File: src/rtl/apb_rr_arbiter.sv
`default_nettype none
// +-----------------------------------------------------------------------------+
// | apb_rr_arbiter: round-robin sharing of one APB master port by N_MASTERS.    |
// | Optional macro APB_ARB_TIMEOUT_EN adds an ACCESS-phase timeout abort.       |
// | Revision: 1.0                                                               |
// +-----------------------------------------------------------------------------+
module apb_rr_arbiter #(
  parameter int N_MASTERS      = 2,
  parameter int APB_ADDR_WIDTH = 32,
  parameter int APB_DATA_WIDTH = 32,
  parameter int TIMEOUT_CYCLES = 256
) (
  input  logic                                PCLK,
  input  logic                                PRESET,
  input  logic [N_MASTERS-1:0]                req_i,
  input  logic [N_MASTERS*APB_ADDR_WIDTH-1:0] req_addr_i,
  input  logic [N_MASTERS-1:0]                req_write_i,
  input  logic [N_MASTERS*APB_DATA_WIDTH-1:0] req_wdata_i,
  output logic [N_MASTERS-1:0]                done_o,
  output logic [APB_DATA_WIDTH-1:0]           rdata_o,
  output logic                                err_o,
  output logic                                PSEL,
  output logic                                PENABLE,
  output logic [APB_ADDR_WIDTH-1:0]           PADDR,
  output logic                                PWRITE,
  output logic [APB_DATA_WIDTH-1:0]           PWDATA,
  input  logic [APB_DATA_WIDTH-1:0]           PRDATA,
  input  logic                                PREADY,
  input  logic                                PSLVERR
);

  localparam int IDX_W = $clog2(N_MASTERS);

  localparam logic [1:0] S_IDLE   = 2'd0;
  localparam logic [1:0] S_SETUP  = 2'd1;
  localparam logic [1:0] S_ACCESS = 2'd2;

  logic [1:0]                r_state;
  logic [IDX_W-1:0]          r_ptr;
  logic [IDX_W-1:0]          r_gnt;
  logic                      r_psel;
  logic                      r_penable;
  logic [APB_ADDR_WIDTH-1:0] r_paddr;
  logic                      r_pwrite;
  logic [APB_DATA_WIDTH-1:0] r_pwdata;
  logic [N_MASTERS-1:0]      r_done;
  logic [APB_DATA_WIDTH-1:0] r_rdata;
  logic                      r_err;

  logic [2*N_MASTERS-1:0]    w_req2;
  logic [N_MASTERS-1:0]      w_rot;
  logic [IDX_W-1:0]          w_off;
  logic [IDX_W:0]            w_sum;
  logic [IDX_W-1:0]          w_win;
  logic                      w_found;
  logic [APB_ADDR_WIDTH-1:0] w_addr;
  logic                      w_write;
  logic [APB_DATA_WIDTH-1:0] w_wdata;
  logic [IDX_W-1:0]          w_ptr_next;
  logic                      w_timeout;

  // Rotate requests so bit 0 is the pointer's requester; lowest set bit wins.
  assign w_req2  = {req_i, req_i};
  assign w_rot   = N_MASTERS'(w_req2 >> r_ptr);
  assign w_found = |req_i;

  always_comb begin
    w_off = '0;
    for (int i = N_MASTERS - 1; i >= 0; i--) begin
      if (w_rot[i]) w_off = IDX_W'(i);
    end
  end

  assign w_sum = {1'b0, r_ptr} + {1'b0, w_off};
  assign w_win = (w_sum >= (IDX_W+1)'(N_MASTERS)) ?
                 IDX_W'(w_sum - (IDX_W+1)'(N_MASTERS)) : w_sum[IDX_W-1:0];

  always_comb begin
    w_addr  = '0;
    w_write = 1'b0;
    w_wdata = '0;
    for (int k = 0; k < N_MASTERS; k++) begin
      if (w_win == IDX_W'(k)) begin
        w_addr  = req_addr_i[k*APB_ADDR_WIDTH +: APB_ADDR_WIDTH];
        w_write = req_write_i[k];
        w_wdata = req_wdata_i[k*APB_DATA_WIDTH +: APB_DATA_WIDTH];
      end
    end
  end

  assign w_ptr_next = (r_gnt == IDX_W'(N_MASTERS - 1)) ? '0 : r_gnt + IDX_W'(1);

`ifdef APB_ARB_TIMEOUT_EN
  localparam int TMO_W = $clog2(TIMEOUT_CYCLES) + 1;
  logic [TMO_W-1:0] r_tmo;

  always_ff @(posedge PCLK) begin
    if (PRESET) begin
      r_tmo <= '0;
    end else if (r_state == S_SETUP) begin
      r_tmo <= '0;
    end else if ((r_state == S_ACCESS) && !PREADY) begin
      r_tmo <= r_tmo + TMO_W'(1);
    end
  end

  assign w_timeout = (r_state == S_ACCESS) && !PREADY &&
                     (r_tmo == TMO_W'(TIMEOUT_CYCLES - 1));
`else
  logic w_unused_tmo;
  assign w_unused_tmo = ^TIMEOUT_CYCLES;
  assign w_timeout    = 1'b0;
`endif

  always_ff @(posedge PCLK) begin
    if (PRESET) begin
      r_state   <= S_IDLE;
      r_ptr     <= '0;
      r_gnt     <= '0;
      r_psel    <= 1'b0;
      r_penable <= 1'b0;
      r_paddr   <= '0;
      r_pwrite  <= 1'b0;
      r_pwdata  <= '0;
      r_done    <= '0;
      r_rdata   <= '0;
      r_err     <= 1'b0;
    end else begin
      r_done  <= '0;
      r_rdata <= '0;
      r_err   <= 1'b0;
      case (r_state)
        S_IDLE: begin
          // The cycle showing done_o is a mandatory bus-idle gap.
          if (w_found && (r_done == '0)) begin
            r_gnt    <= w_win;
            r_paddr  <= w_addr;
            r_pwrite <= w_write;
            r_pwdata <= w_wdata;
            r_psel   <= 1'b1;
            r_state  <= S_SETUP;
          end
        end
        S_SETUP: begin
          r_penable <= 1'b1;
          r_state   <= S_ACCESS;
        end
        S_ACCESS: begin
          if (PREADY || w_timeout) begin
            r_psel    <= 1'b0;
            r_penable <= 1'b0;
            r_state   <= S_IDLE;
            r_done    <= N_MASTERS'(1) << r_gnt;
            r_err     <= PREADY ? PSLVERR : 1'b1;
            r_rdata   <= (PREADY && !r_pwrite) ? PRDATA : '0;
            r_ptr     <= w_ptr_next;
          end
        end
        default: begin
          r_state <= S_IDLE;
        end
      endcase
    end
  end

  assign done_o  = r_done;
  assign rdata_o = r_rdata;
  assign err_o   = r_err;
  assign PSEL    = r_psel;
  assign PENABLE = r_penable;
  assign PADDR   = r_paddr;
  assign PWRITE  = r_pwrite;
  assign PWDATA  = r_pwdata;

endmodule
`default_nettype wire

File: config.mk
export PLATFORM = ihp-sg13g2
export DESIGN_NAME = apb_rr_arbiter
export DESIGN_NICKNAME = d
export VERILOG_FILES = /design/src/rtl/apb_rr_arbiter.sv
export SDC_FILE = /design/constraint.sdc
export NUM_CORES = 1
export LEC_CHECK = 0
export BUFFER_PORTS_ARGS = -buffer_cell sg13g2_buf_2
export CAP_MARGIN = 10
export CORE_MARGIN = 18
export CORE_UTILIZATION = 32
export CTS_CLUSTER_DIAMETER = 50
export DETAILED_ROUTE_END_ITERATION = 7
export MAX_ROUTING_LAYER = Metal4
export SYNTH_ARGS = -nofsm -noshare
export SYNTH_HDL_FRONTEND = slang
export SYNTH_SLANG_ARGS = --single-unit
export TNS_END_PERCENT = 50
File: constraint.sdc
create_clock -name PCLK -period 0.85 [get_ports PCLK]
set_input_delay 0.0425 -clock PCLK [delete_from_list [all_inputs] [get_ports PCLK]]
set_output_delay 0.0425 -clock PCLK [all_outputs]
set_load 0.005 [all_outputs]
== Word level (Yosys, flattened, before mapping) ==
Cells that the tools add are included.

* Register bits: 106
* Latch bits: 0
* Bits in writable memories: 0
* Memory bits (read-only): 0
* Input port bits: 168
* Word-level logic and storage cells: 53
* Memories kept: 0

* Add/sub/neg operators: 3
* Multipliers: 0
* Divide/modulo/power cells: 0
* $lt $le $gt $ge: 1
* Eq/ne operators: 4
* Shift operators: 2
* Mux-type cells: 14
* Bitwise logic cells: 3
* Reduce and logical (&&, ||, !) cells: 15

{| class="wikitable"
|+ Operators with widths
! cell !! number
|-
| 32-bit 2-to-1 mux || 2
|-
| 2-bit AND reduction || 4
|-
| 1-bit 2-to-1 mux || 7
|-
| 2-bit case mux with 3 select lines || 1
|-
| 2-bit logical NOT || 2
|-
| 2-bit 2-to-1 mux || 2
|-
| 2-bit inequality test (second input constant) || 2
|-
| 1-bit case mux with 2 select lines || 2
|-
| 2-bit nonzero test || 2
|-
| 4-bit OR reduction || 1
|-
| 4-bit by 1-bit >> shifter with 2-bit output || 1
|-
| 1-bit NOT || 3
|-
| 3-bit AND reduction || 1
|-
| 3-bit OR reduction || 1
|-
| 1-bit by 1-bit adder with 2-bit output || 1
|-
| 2-bit by 1-bit equality test with 1-bit output (second input constant) || 1
|-
| 2-bit equality test (second input constant) || 1
|-
| 2-bit greater-or-equal comparator (second input constant) || 1
|-
| 1-bit logical AND || 2
|-
| 2-bit OR reduction || 1
|-
| 1-bit by 1-bit << shifter with 2-bit output (first input constant) || 1
|-
| 1-bit adder (second input constant) || 1
|-
| 1-bit logical NOT || 1
|-
| 1-bit subtractor (second input constant) || 1
|}

== Depth between registers and ports, before layout ==
Gate-level depths: netlist of the first run.

* Word-level depth: 7
* Depth in mapped cells: 6

== Least setup slack after synthesis of the first run ==
Ideal clock, no wire load.

* Path type: register to register
* From: register r_state[1]
* To: register r_paddr[0] (netlist: PADDR[0])
* Arrival: 0.777 ns
* Required time: 0.712 ns
* Path slack: -0.065 ns
* Cell stages (with the launch flop): 7
* Buffers on the path: 3
* Period minus slack after synthesis: 0.915 ns
* Cells stage by stage: dfrbpq_1 nor4_2 o21ai_1 buf_4 buf_4 buf_4 a221oi_1

* Cells in the longest elaborated chain, start to end: 2

{| class="wikitable"
|+ RTL lines
! item !! RTL line !! RTL
|-
| from (decl) || 38 || <nowiki>logic [1:0] r_state;</nowiki>
|-
| from (signal assigned) || 117 || <nowiki>r_state <= S_IDLE;</nowiki>
|-
| from (signal assigned) || 141 || <nowiki>r_state <= S_SETUP;</nowiki>
|-
| from (signal assigned) || 146 || <nowiki>r_state <= S_ACCESS;</nowiki>
|-
| 2-bit logical NOT || 132 || <nowiki>case (r_state)</nowiki>
|-
| 2-bit AND reduction (no line) || - ||
|-
| to (signal assigned) || 137 || <nowiki>r_paddr <= w_addr;</nowiki>
|-
| to (decl) || 43 || <nowiki>logic [APB_ADDR_WIDTH-1:0] r_paddr;</nowiki>
|}

Every way passes these cells.
A chain may end at the register's enable or synchronous reset.

== Final worst setup path of the first run ==
* From: register r_state[1]
* To: register r_paddr[16] (netlist: PADDR[16])

Same word-level chain as after synthesis.

==> impl_results.md, run 1 <==
- WS Path Type: reg -> reg
- Worst setup margin: -0.213 ns
- Clock skew: 0.0349 ns
- GRT overflow: 0
- Inserted Diodes: 0
- Worst-path fanout max: 8
- Share of cells above drive strength 1: 36.0%
- Max stage delay on crit path: 0.19 ns
- Port Buffers: approximately 270
- Post-Place Cell Area: 0.0124 mm^2
- Max-slew violations: 0
- Final Hold Vio Count: 0
- Mapped Cells: about 470
- RSZ-0062 raised after global routing: yes
- Largest net degree at the start of global routing: 17
- DRT iter0 DRCs: roughly 380
- Initial antenna violation count: 0
- DP Worst Slack: -0.358 ns
- Post-synthesis area per instance: 18.5 um^2
- Routability cong.: 0.702
- Placed cells: between 800 and 900
- Slew HR: 92.4%
- Pins over their fanout limit: 1
- Least-Margin Pin Slew: 0.191 ns
- Pwr dens: 874 mW/mm^2
- Min Tclk post-route: 1.06 ns
- Max Cap Viol: 0
- Required time of the worst setup path: 1.02 ns
- Htree depth: 4
- Synth cell types: 22
- Failing checks: max-fanout violations, negative setup slack
- GRT Util Overall: 13.5%
- Synthesis Warnings: 1
- Site row count: 43
- Crit end category: flop
- Ports: 270
- Arr. time, crit path: approximately 1.2 ns
- First-pass GRT wire length: between 40000 and 50000 um
- Buf+Inv Stages, Crit Path: 4
- Post-route ant nets: 0
- Wirelength per Cell: 28.0 um
- Setup crit start kind: flop
- Hold Path Class: in -> reg
- Clock Path Buffers: 2
- Tcrit/Tclk final: 125%
- Design Area, Final: 0.0170 mm^2
- CTS buffer count: 17
- Die width: 201 um
- Nets@finish: 1248
- Drt pass-1 iters: 5
- Die ar.: 0.0402 mm^2
- Starting Density: 32.5%
- Crit path top cell by count: buf_16
- Final non-filler cell total: 1093
- Register area share after synthesis: 59.9%
- Core Util, Final: 63.8%
- Peak supply drop: between 0.03 and 0.04 V
- Via Count: 5644
- Slowest stage cell, crit path: dfrbpq_2
- Crit-path leading delay family: buffers and inverters
- CTS sink count: 106
- Hpwl dp: 19500 um
- Leak: 797 nW
- Number of global-route vias before repair: 5744
- F_max: between 0.9 and 1 GHz
- Clock latency at the later pin of the worst-skew pair: ~0.32 ns
- TritonCTS clock tree: done
- Setup violations, final: roughly 100
- CORE AREA: 0.0267 mm^2
- Well Taps: 0
- Final wirelength: 30600 um
- Critical path, cell by cell: nor4_2 > o21ai_1 > buf_4 > buf_16 > buf_16 > buf_16 > a221oi_1
- Root Driver: buf_8
- Filler Cell Count: 1236
- Drt drc: 0
- Seq cells post-synth: 106
- Vias/cell: just over 5
- Outcome: complete, but fails checks
- Mapped cell area: 0.00866 mm^2
- Area delta synth->final: 96.4%
- Clk pin slew, worst setup/hold paths: around 0.03 ns
- Die Y: 201 um
[final cells by class]
cell class	count	area, um^2	share of cell area, %
clock buffer	26	815	4.79
clock inverter	6	32.7	0.192
inverter	66	359	2.11
multi-input combinational	254	2750	16.2
sequential	106	5200	30.5
tie	106	769	4.52
timing repair buffer	529	7090	41.7
[placed cells by master (no fill, tap or decap), types with 2 or more instances in the layout]
master	n
buf_8	24
a21oi_2	36
and2_1	34
a21oi_1	33
nor2b_1	2
buf_4	9
nand2_1	67
dlygate4sd3_1	165
tiehi	106
buf_1	38
inv_1	72
buf_2	282
a221oi_1	65
buf_16	37
nor2_1	6
dfrbpq_1	104
dfrbpq_2	2
o21ai_1	2
nor3_1	2
[report_power, final]
part / total (W) / switching (W) / internal (W)
Sequential: 0.00746 / 0.000152 / 0.00730
Clock: 0.00447 / 0.00150 / 0.00297
Combinational: 0.00295 / 0.00112 / 0.00183
Total: 0.0149 / 0.00277 / 0.0121
[registers in the layout (all words and copies together), names as in the netlist, 2 cells and up]
| signal | cells |
|---|---|
| rdata_o | 32 |
| PADDR | 32 |
| PWDATA | 32 |
| done_o | 2 |
| r_state | 2 |
[repair_timing]
action / 4_1_cts / 5_1_grt
resized for setup: 37 / 65
setup endpoints to repair: 102 / 103
hold buffers: 163 / 2
setup buffers: 4 / 13
pin swaps: 38 / 33
hold endpoints to repair: 99 / 5
[synthesized netlist by cell type (all sizes together)]
master  instances  share of area (%)
or2             1               0.10
tiehi           1              0.084
o21ai           2               0.21
dfrbpq        106                 60
nand2          67                5.6
nor2b           2               0.21
a21oi          69                7.3
nor4            1               0.25
nor3            3               0.40
buf            41                6.3
nor2            7               0.59
and2           34                3.6
nand3b          1               0.15
a221oi         65                 11
a21o            1               0.15
nand2b          1               0.10
inv            66                4.1
[per-stage QoR]
step / power, W / hold slack, ns / setup TNS [ns]
2_1_floorplan: 0.00833 / 0.129 / -4.59
3_3_place_gp: 0.00927 / 0.193 / -11.52
3_5_place_dp: 0.00929 / 0.196 / -13.82
4_1_cts: 0.0145 / -0.0297 / -13.33
5_1_grt: 0.0154 / 0.172 / -21.97
6_report: 0.0149 / 0.207 / -11.58
[logic make-up after synthesis]
| kind of cell | count (synthesis) | synth area share, % |
|---|---|---|
| flops | 106 | 59.9 |
| buf+inv | 107 | 10.5 |
| simple gates | 117 | 11.0 |
| other cells | 1 | 0.0838 |
| compound gates | 137 | 18.5 |
[worst reg2reg max path, stage delays in order, from the launching register on]
cell and delay (ns):
dfrbpq_2 0.19, nor4_2 0.13, o21ai_1 0.09, buf_4 0.12
buf_16 0.10, buf_16 0.08, buf_16 0.07, a221oi_1 0.16
[routing by layer]
layer	track usage [%]	wire [um]	vias to the layer above
Metal5	-	0	-
Metal4	1.05	2100	0
Metal3	13.7	11900	258
Metal2	25.8	16600	2566
Metal1	-	-	2820
[worst paths after layout]
path                                  from         to  slack, ns  cells after the start
worst min-delay path              req_i[0]  PADDR[17]       0.21                      6
worst max register to register  r_state[1]  PADDR[16]      -0.21                      7
worst min register to register       r_gnt  done_o[0]       0.28                      1
worst max-delay path            r_state[1]  PADDR[16]      -0.21                      7
(Power assumes the default switching activity.)
==> run 2, diff against run 1 <==
--- a/config.mk
+++ b/config.mk
@@ -12,6 +12,7 @@
 export CTS_CLUSTER_DIAMETER = 50
 export DETAILED_ROUTE_END_ITERATION = 7
 export MAX_ROUTING_LAYER = Metal4
+export SKIP_LAST_GASP = 1
 export SYNTH_ARGS = -nofsm -noshare
 export SYNTH_HDL_FRONTEND = slang
 export SYNTH_SLANG_ARGS = --single-unit
==> impl_results.md, run 2 (synthesized netlist as in run 1, its figures left out) <==
- Required time of the worst setup path: 1.00 ns (-0.02 ns)
- Max stage delay on crit path: 0.19 ns (about the same)
- Max-slew violations: 0 (unchanged)
- Commonest non-fill, non-tap cell in the layout: buf_2
- GRT overflow: 0 (unchanged)
- Post-Place Cell Area: 0.0124 mm^2 (unchanged)
- Filler Cell Count: 1253 (+1.4%)
- Worst Setup SP: done_o[1]
- Metal3 Routed Length: 11800 um (-0.50%)
- Initial antenna violation count: 0 (unchanged)
- Routability cong.: 0.702 (unchanged)
- Drt pass-1 iters: 4 (-1)
- Ports: 270 (unchanged)
- CTS sink count: 106 (unchanged)
- Port Buffers: 269 (unchanged)
- RSZ-0062 raised after global routing: yes
- Setup crit start kind: flop
- Design Area, Final: 0.0169 mm^2 (-0.63%)
- Number of global-route vias before repair: 5729 (-0.26%)
- Via Count: 5654 (+0.18%)
- First-pass GRT wire length: 43400 um (+0.27%)
- Crit path top cell by count: buf_16
- Hold WS: 0.220 ns (+0.0132 ns)
- Slew HR: 92.9% (+0.57 points)
- Peak supply drop: 0.0377 V (+7.4%)
- DP Worst Slack: -0.358 ns (unchanged)
- GRT Util Overall: 13.6% (+0.061 points)
- Pwr dens: 877 mW/mm^2 (+0.35%)
- Worst setup margin: -0.224 ns (-0.0114 ns)
- F_max: 0.931 GHz (-1.1%)
- Arr. time, crit path: 1.23 ns (about the same)
- Outcome: complete, but fails checks
- Overall Power: 0.0148 W (-0.28%)
- Clock skew: 0.0114 ns (-0.0235 ns)
- Share of cells above drive strength 1: 35.3% (-0.70 points)
- Hold Startpoint: req_i[0]
- CTS buffer count: 17 (unchanged)
- Hold Path Class: in -> reg
- Die ar.: 0.0402 mm^2 (unchanged)
- Final wirelength: 30800 um (+0.62%)
- Pins over their fanout limit: 1 (unchanged)
- Worst-path fanout max: 8 (unchanged)
- Setup TNS: -11.78 ns (-0.200 ns)
- Commonest cells after routing, fill and taps aside: 281 x buf_2, 165 x dlygate4sd3_1, 106 x tiehi, 104 x dfrbpq_1, 72 x inv_1
- Multi-input logic area: 0.00274 mm^2 (-0.53%)
- Wirelength per Cell: 28.2 um (+0.71%)
- Starting Density: 32.5% (unchanged)
- DRT iter0 DRCs: 345 (-9.4%)
- Hpwl dp: 19500 um (unchanged)
- Inserted Diodes: 0 (unchanged)
- WS Path Type: reg -> reg
- Flop-to-flop setup slack: -0.22 ns (about the same)
- Area delta synth->final: 95.2%
- Final Hold Vio Count: 0 (unchanged)
- Routed wl Metal4: 2120 um (+1.0%)
- Critical path, cell by cell: nor4_2 > o21ai_1 > buf_4 > buf_16 > buf_16 > buf_16 > a221oi_1
- Clk pin slew, worst setup/hold paths: 0.03 ns (about the same)
- Site row count: 43 (unchanged)
- Critical R2R Launch: done_o[1]
- Buf+Inv Stages, Crit Path: 4 (unchanged)
- Failing checks: max-fanout violations, negative setup slack
- Min Tclk post-route: 1.07 ns (+0.0114 ns)
- Well Taps: 0 (unchanged)
- Vias/cell: 5.18 (+0.27%)
- Leak: 798 nW (+0.12%)
- Tcrit/Tclk final: 126% (+1.3 points)
- Die Y: 201 um (unchanged)
- Max Cap Viol: 0 (unchanged)
- Crit-path leading delay family: buffers and inverters
- Setup violations, final: 101 (unchanged)
- Drt drc: 0 (unchanged)
- Die width: 201 um (unchanged)
- Register area: 0.00520 mm^2 (unchanged)
- Largest net degree at the start of global routing: 17 (unchanged)
- TritonCTS clock tree: done
- CORE AREA: 0.0267 mm^2 (unchanged)
- Least-Margin Pin Slew: 0.177 ns (-0.0143 ns)
- Nets@finish: 1247 (-0.080%)
- Metal2 Wirelength: 16900 um (+1.4%)
- Slowest stage cell, crit path: dfrbpq_1
- Clock Path Buffers: 2 (unchanged)
- Clock latency at the later pin of the worst-skew pair: 0.31 ns (about the same)
- Post-route ant nets: 0 (unchanged)
- Root Driver: buf_8
- Crit end category: flop
- Htree depth: 4 (unchanged)
[run 2: cell types whose count changed in the layout (fill, tap and decap cells not counted), sizes merged]
cell	change
buf	-1
[run 2: path summary, 6_finish.rpt]
check / end / cells after the start
worst max register to register: PADDR[16] / 7
worst min-delay path: PADDR[17] / 6
worst max-delay path: PADDR[16] / 7
worst min register to register: PSEL / 2
[run 2: repair_timing]
action	4_1_cts	5_1_grt
hold buffers	163	2
endpoints found under the hold margin	99	5
gates resized for setup	31	58
pin swaps	29	30
setup buffers	4	12
setup endpoints to repair	102	104
[run 2: per-layer routing]
metal | track usage (%) | share of wire [%]
Metal2 | 26.0 | 55
Metal3 | 13.6 | 38
Metal4 | 1.18 | 6.9
Metal5 | - | 0
[run 2: report_power, final]
part	internal [W]	switching, W	total, W
Combinational	0.00180	0.00111	0.00291
Clock	0.00296	0.00150	0.00446
Sequential	0.00730	0.000153	0.00746
Total	0.0121	0.00276	0.0148
[run 2: stage by stage]
step                      cells  util (%)
final                      1092      63.4
after global routing       1092      63.4
after CTS                  1083      61.0
after detailed placement    884      46.6
after global placement      883      46.6
after floorplan             573         -
[run 2: cell type report]
cell class / count / area share, %
Timing Repair Buffer: 528 / 41.4
Sequential cell: 106 / 30.7
Multi-Input combinational cell: 254 / 16.2
Clock buffer: 26 / 4.82
Tie cell: 106 / 4.55
Inverter: 66 / 2.12
Clock inverter: 6 / 0.193
[run 2: tightest hold or removal path, delay by kind of cell]
| kind | cells | cell delay (ns) |
|---|---|---|
| buffers and inverters | 2 | 0.17 |
| AO/OA/AOI/OAI | 2 | 0.17 |
| AND/OR/NAND/NOR | 2 | 0.09 |
==> run 3, diff against run 2 <==
--- a/config.mk
+++ b/config.mk
@@ -11,7 +11,6 @@
 export CORE_UTILIZATION = 32
 export CTS_CLUSTER_DIAMETER = 50
 export DETAILED_ROUTE_END_ITERATION = 7
-export MAX_ROUTING_LAYER = Metal4
 export SKIP_LAST_GASP = 1
 export SYNTH_ARGS = -nofsm -noshare
 export SYNTH_HDL_FRONTEND = slang
==> impl_results.md, run 3 (synthesized netlist as in run 1, its figures left out) <==
- Pins over their fanout limit: 1 (unchanged)
- Clock latency at the later pin of the worst-skew pair: 0.32 ns (about the same)
- F_max: 0.946 GHz (+1.6%)
- Placed cells: 884 (unchanged)
- First-pass GRT wire length: 43300 um (-0.27%)
- Crit end category: flop
- Max stage delay on crit path: 0.19 ns (about the same)
- DRT iter0 DRCs: 342 (-0.87%)
- Max-slew violations: 0 (unchanged)
- Outcome: complete, but fails checks
- Clock Path Buffers: 2 (unchanged)
- GRT Max-Usage Layer: Metal2
- Crit-path leading delay family: buffers and inverters
- Routability cong.: 0.559 (-20%)
- Worst setup margin: -0.207 ns (+0.0173 ns)
- Crit path top cell by count: buf_16
- Number of global-route vias before repair: 5692 (-0.65%)
- Largest net degree at the start of global routing: 17 (unchanged)
- Critical path, cell by cell: nor4_2 > o21ai_1 > buf_4 > buf_16 > buf_16 > a221oi_1
- Setup crit start kind: flop
- Share of cells above drive strength 1: 35.5% (+0.18 points)
- Nets@finish: 1247 (unchanged)
- Hold Path Class: in -> reg
- Least-Margin Pin Slew: 0.189 ns (+0.0118 ns)
- GR Util Metal2: 26.2% (+0.22 points)
- Port Buffers: 269 (unchanged)
- Flop-to-flop setup slack: -0.21 ns (+0.02 ns)
- Via Count: 5678 (+0.42%)
- Failing checks: max-fanout violations, negative setup slack
- Well Taps: 0 (unchanged)
- Hpwl dp: 19500 um (unchanged)
- Overall Power: 0.0148 W (+0.12%)
- CTS buffer count: 17 (unchanged)
- Final non-filler cell total: 1092 (unchanged)
- Clk pin slew, worst setup/hold paths: 0.03 ns (about the same)
- RSZ-0062 raised after global routing: yes
- DP Worst Slack: -0.358 ns (unchanged)
- Filler Cell Count: 1253 (unchanged)
- Setup violations, final: 101 (unchanged)
- Die Y: 201 um (unchanged)
- Post-Place Cell Area: 0.0124 mm^2 (unchanged)
- Final Hold Vio Count: 0 (unchanged)
- Commonest non-fill, non-tap cell in the layout: buf_2
- Tcrit/Tclk final: 124% (-2.0 points)
- Slew HR: 92.5% (-0.47 points)
- Htree depth: 4 (unchanged)
- Max Cap Viol: 0 (unchanged)
- Min Tclk post-route: 1.06 ns (-0.0173 ns)
- Slowest stage cell, crit path: dfrbpq_2
- Drt drc: 0 (unchanged)
- Root Driver: buf_8
- Design Area, Final: 0.0169 mm^2 (-0.11%)
- CORE AREA: 0.0267 mm^2 (unchanged)
- Post-route ant nets: 0 (unchanged)
- CTS sink count: 106 (unchanged)
- Drt pass-1 iters: 5 (+1)
- Metal4 Usage GRT: 1.18% (unchanged)
- Peak supply drop: 0.0311 V (-17%)
- GRT Util Overall: 9.82% (-3.8 points)
- Die ar.: 0.0402 mm^2 (unchanged)
- Area delta synth->final: 95.0%
- GRT overflow: 0 (unchanged)
- Wirelength per Cell: 28.3 um (+0.16%)
- Leak: 799 nW (about the same)
- Final wirelength: 30900 um (+0.16%)
- Starting Density: 32.5% (unchanged)
- Pwr dens: 879 mW/mm^2 (+0.23%)
- GR Util Metal3: 13.4% (-0.15 points)
- WS Path Type: reg -> reg
- TritonCTS clock tree: done
- Required time of the worst setup path: 0.98 ns (-0.02 ns)
- Site row count: 43 (unchanged)
- Vias/cell: 5.20 (+0.42%)
- Setup TNS: -12.31 ns (-0.530 ns)
- Worst-path fanout max: 8 (unchanged)
- Inserted Diodes: 0 (unchanged)
- Clock skew: 0.0304 ns (+0.0190 ns)
- Die width: 201 um (unchanged)
- Commonest cells after routing, fill and taps aside: 284 x buf_2, 164 x dlygate4sd3_1, 106 x tiehi, 104 x dfrbpq_1, 72 x inv_1
- Buf+Inv Stages, Crit Path: 3 (-1)
- Initial antenna violation count: 0 (unchanged)
- Ports: 270 (unchanged)
- Arr. time, crit path: 1.19 ns (-0.04 ns)
## run 3: changes by cell type in the layout (fill, tap and decap cells not counted)
cell,before,now
buf_4,11,6
a21oi_1,35,31
a21oi_2,34,38
buf_1,42,45
buf_2,281,284
dlygate4sd3_1,165,164
## run 3: worst min-delay path: cells and delay by family
family / cells / cell delay, ns
AOI/OAI and AO/OA: 1 / 0.05
buffers and inverters: 2 / 0.20
## run 3: worst paths after layout
check / start / end / cells after the start
hold reg to reg: r_gnt / done_o[0] / 1
setup / recovery: r_state[1] / PADDR[1] / 6
setup reg to reg: r_state[1] / PADDR[1] / 6
hold / removal: PRESET / PWRITE / 3
## run 3: layout make-up
class	count	area, um^2	area share, %
Timing Repair Buffer	528	6960	41.2
Sequential cell	106	5200	30.8
Multi-Input combinational cell	254	2760	16.3
Clock buffer	26	815	4.82
Tie cell	106	769	4.56
Inverter	66	359	2.13
Clock inverter	6	32.7	0.193
## run 3: timing repair
item / 4_1_cts / 5_1_grt
hold buffers: 163 / 1
setup buffers: 4 / 9
resized for setup: 31 / 54
endpoints found under the hold margin: 99 / 1
pin swaps: 29 / 34
endpoints found under the setup margin: 102 / 103
## run 3: metal layers
layer	share of wire, %	wire length, um
Metal2	54	16700
Metal3	39	11900
Metal4	7.1	2200
Metal5	0	0
## run 3: through the flow
stage          util, %  hold WS, ns
6_report          63.3       0.0134
5_1_grt           63.3      -0.0216
4_1_cts           61.0      -0.0297
3_5_place_dp      46.6        0.196
3_3_place_gp      46.6        0.193
2_1_floorplan        -        0.129
## run 3: where the power goes
group / internal, W / switching [W] / total (W)
logic: 0.00179 / 0.00112 / 0.00291
clock network: 0.00297 / 0.00152 / 0.00448
registers: 0.00730 / 0.000152 / 0.00746
total: 0.0121 / 0.00279 / 0.0148
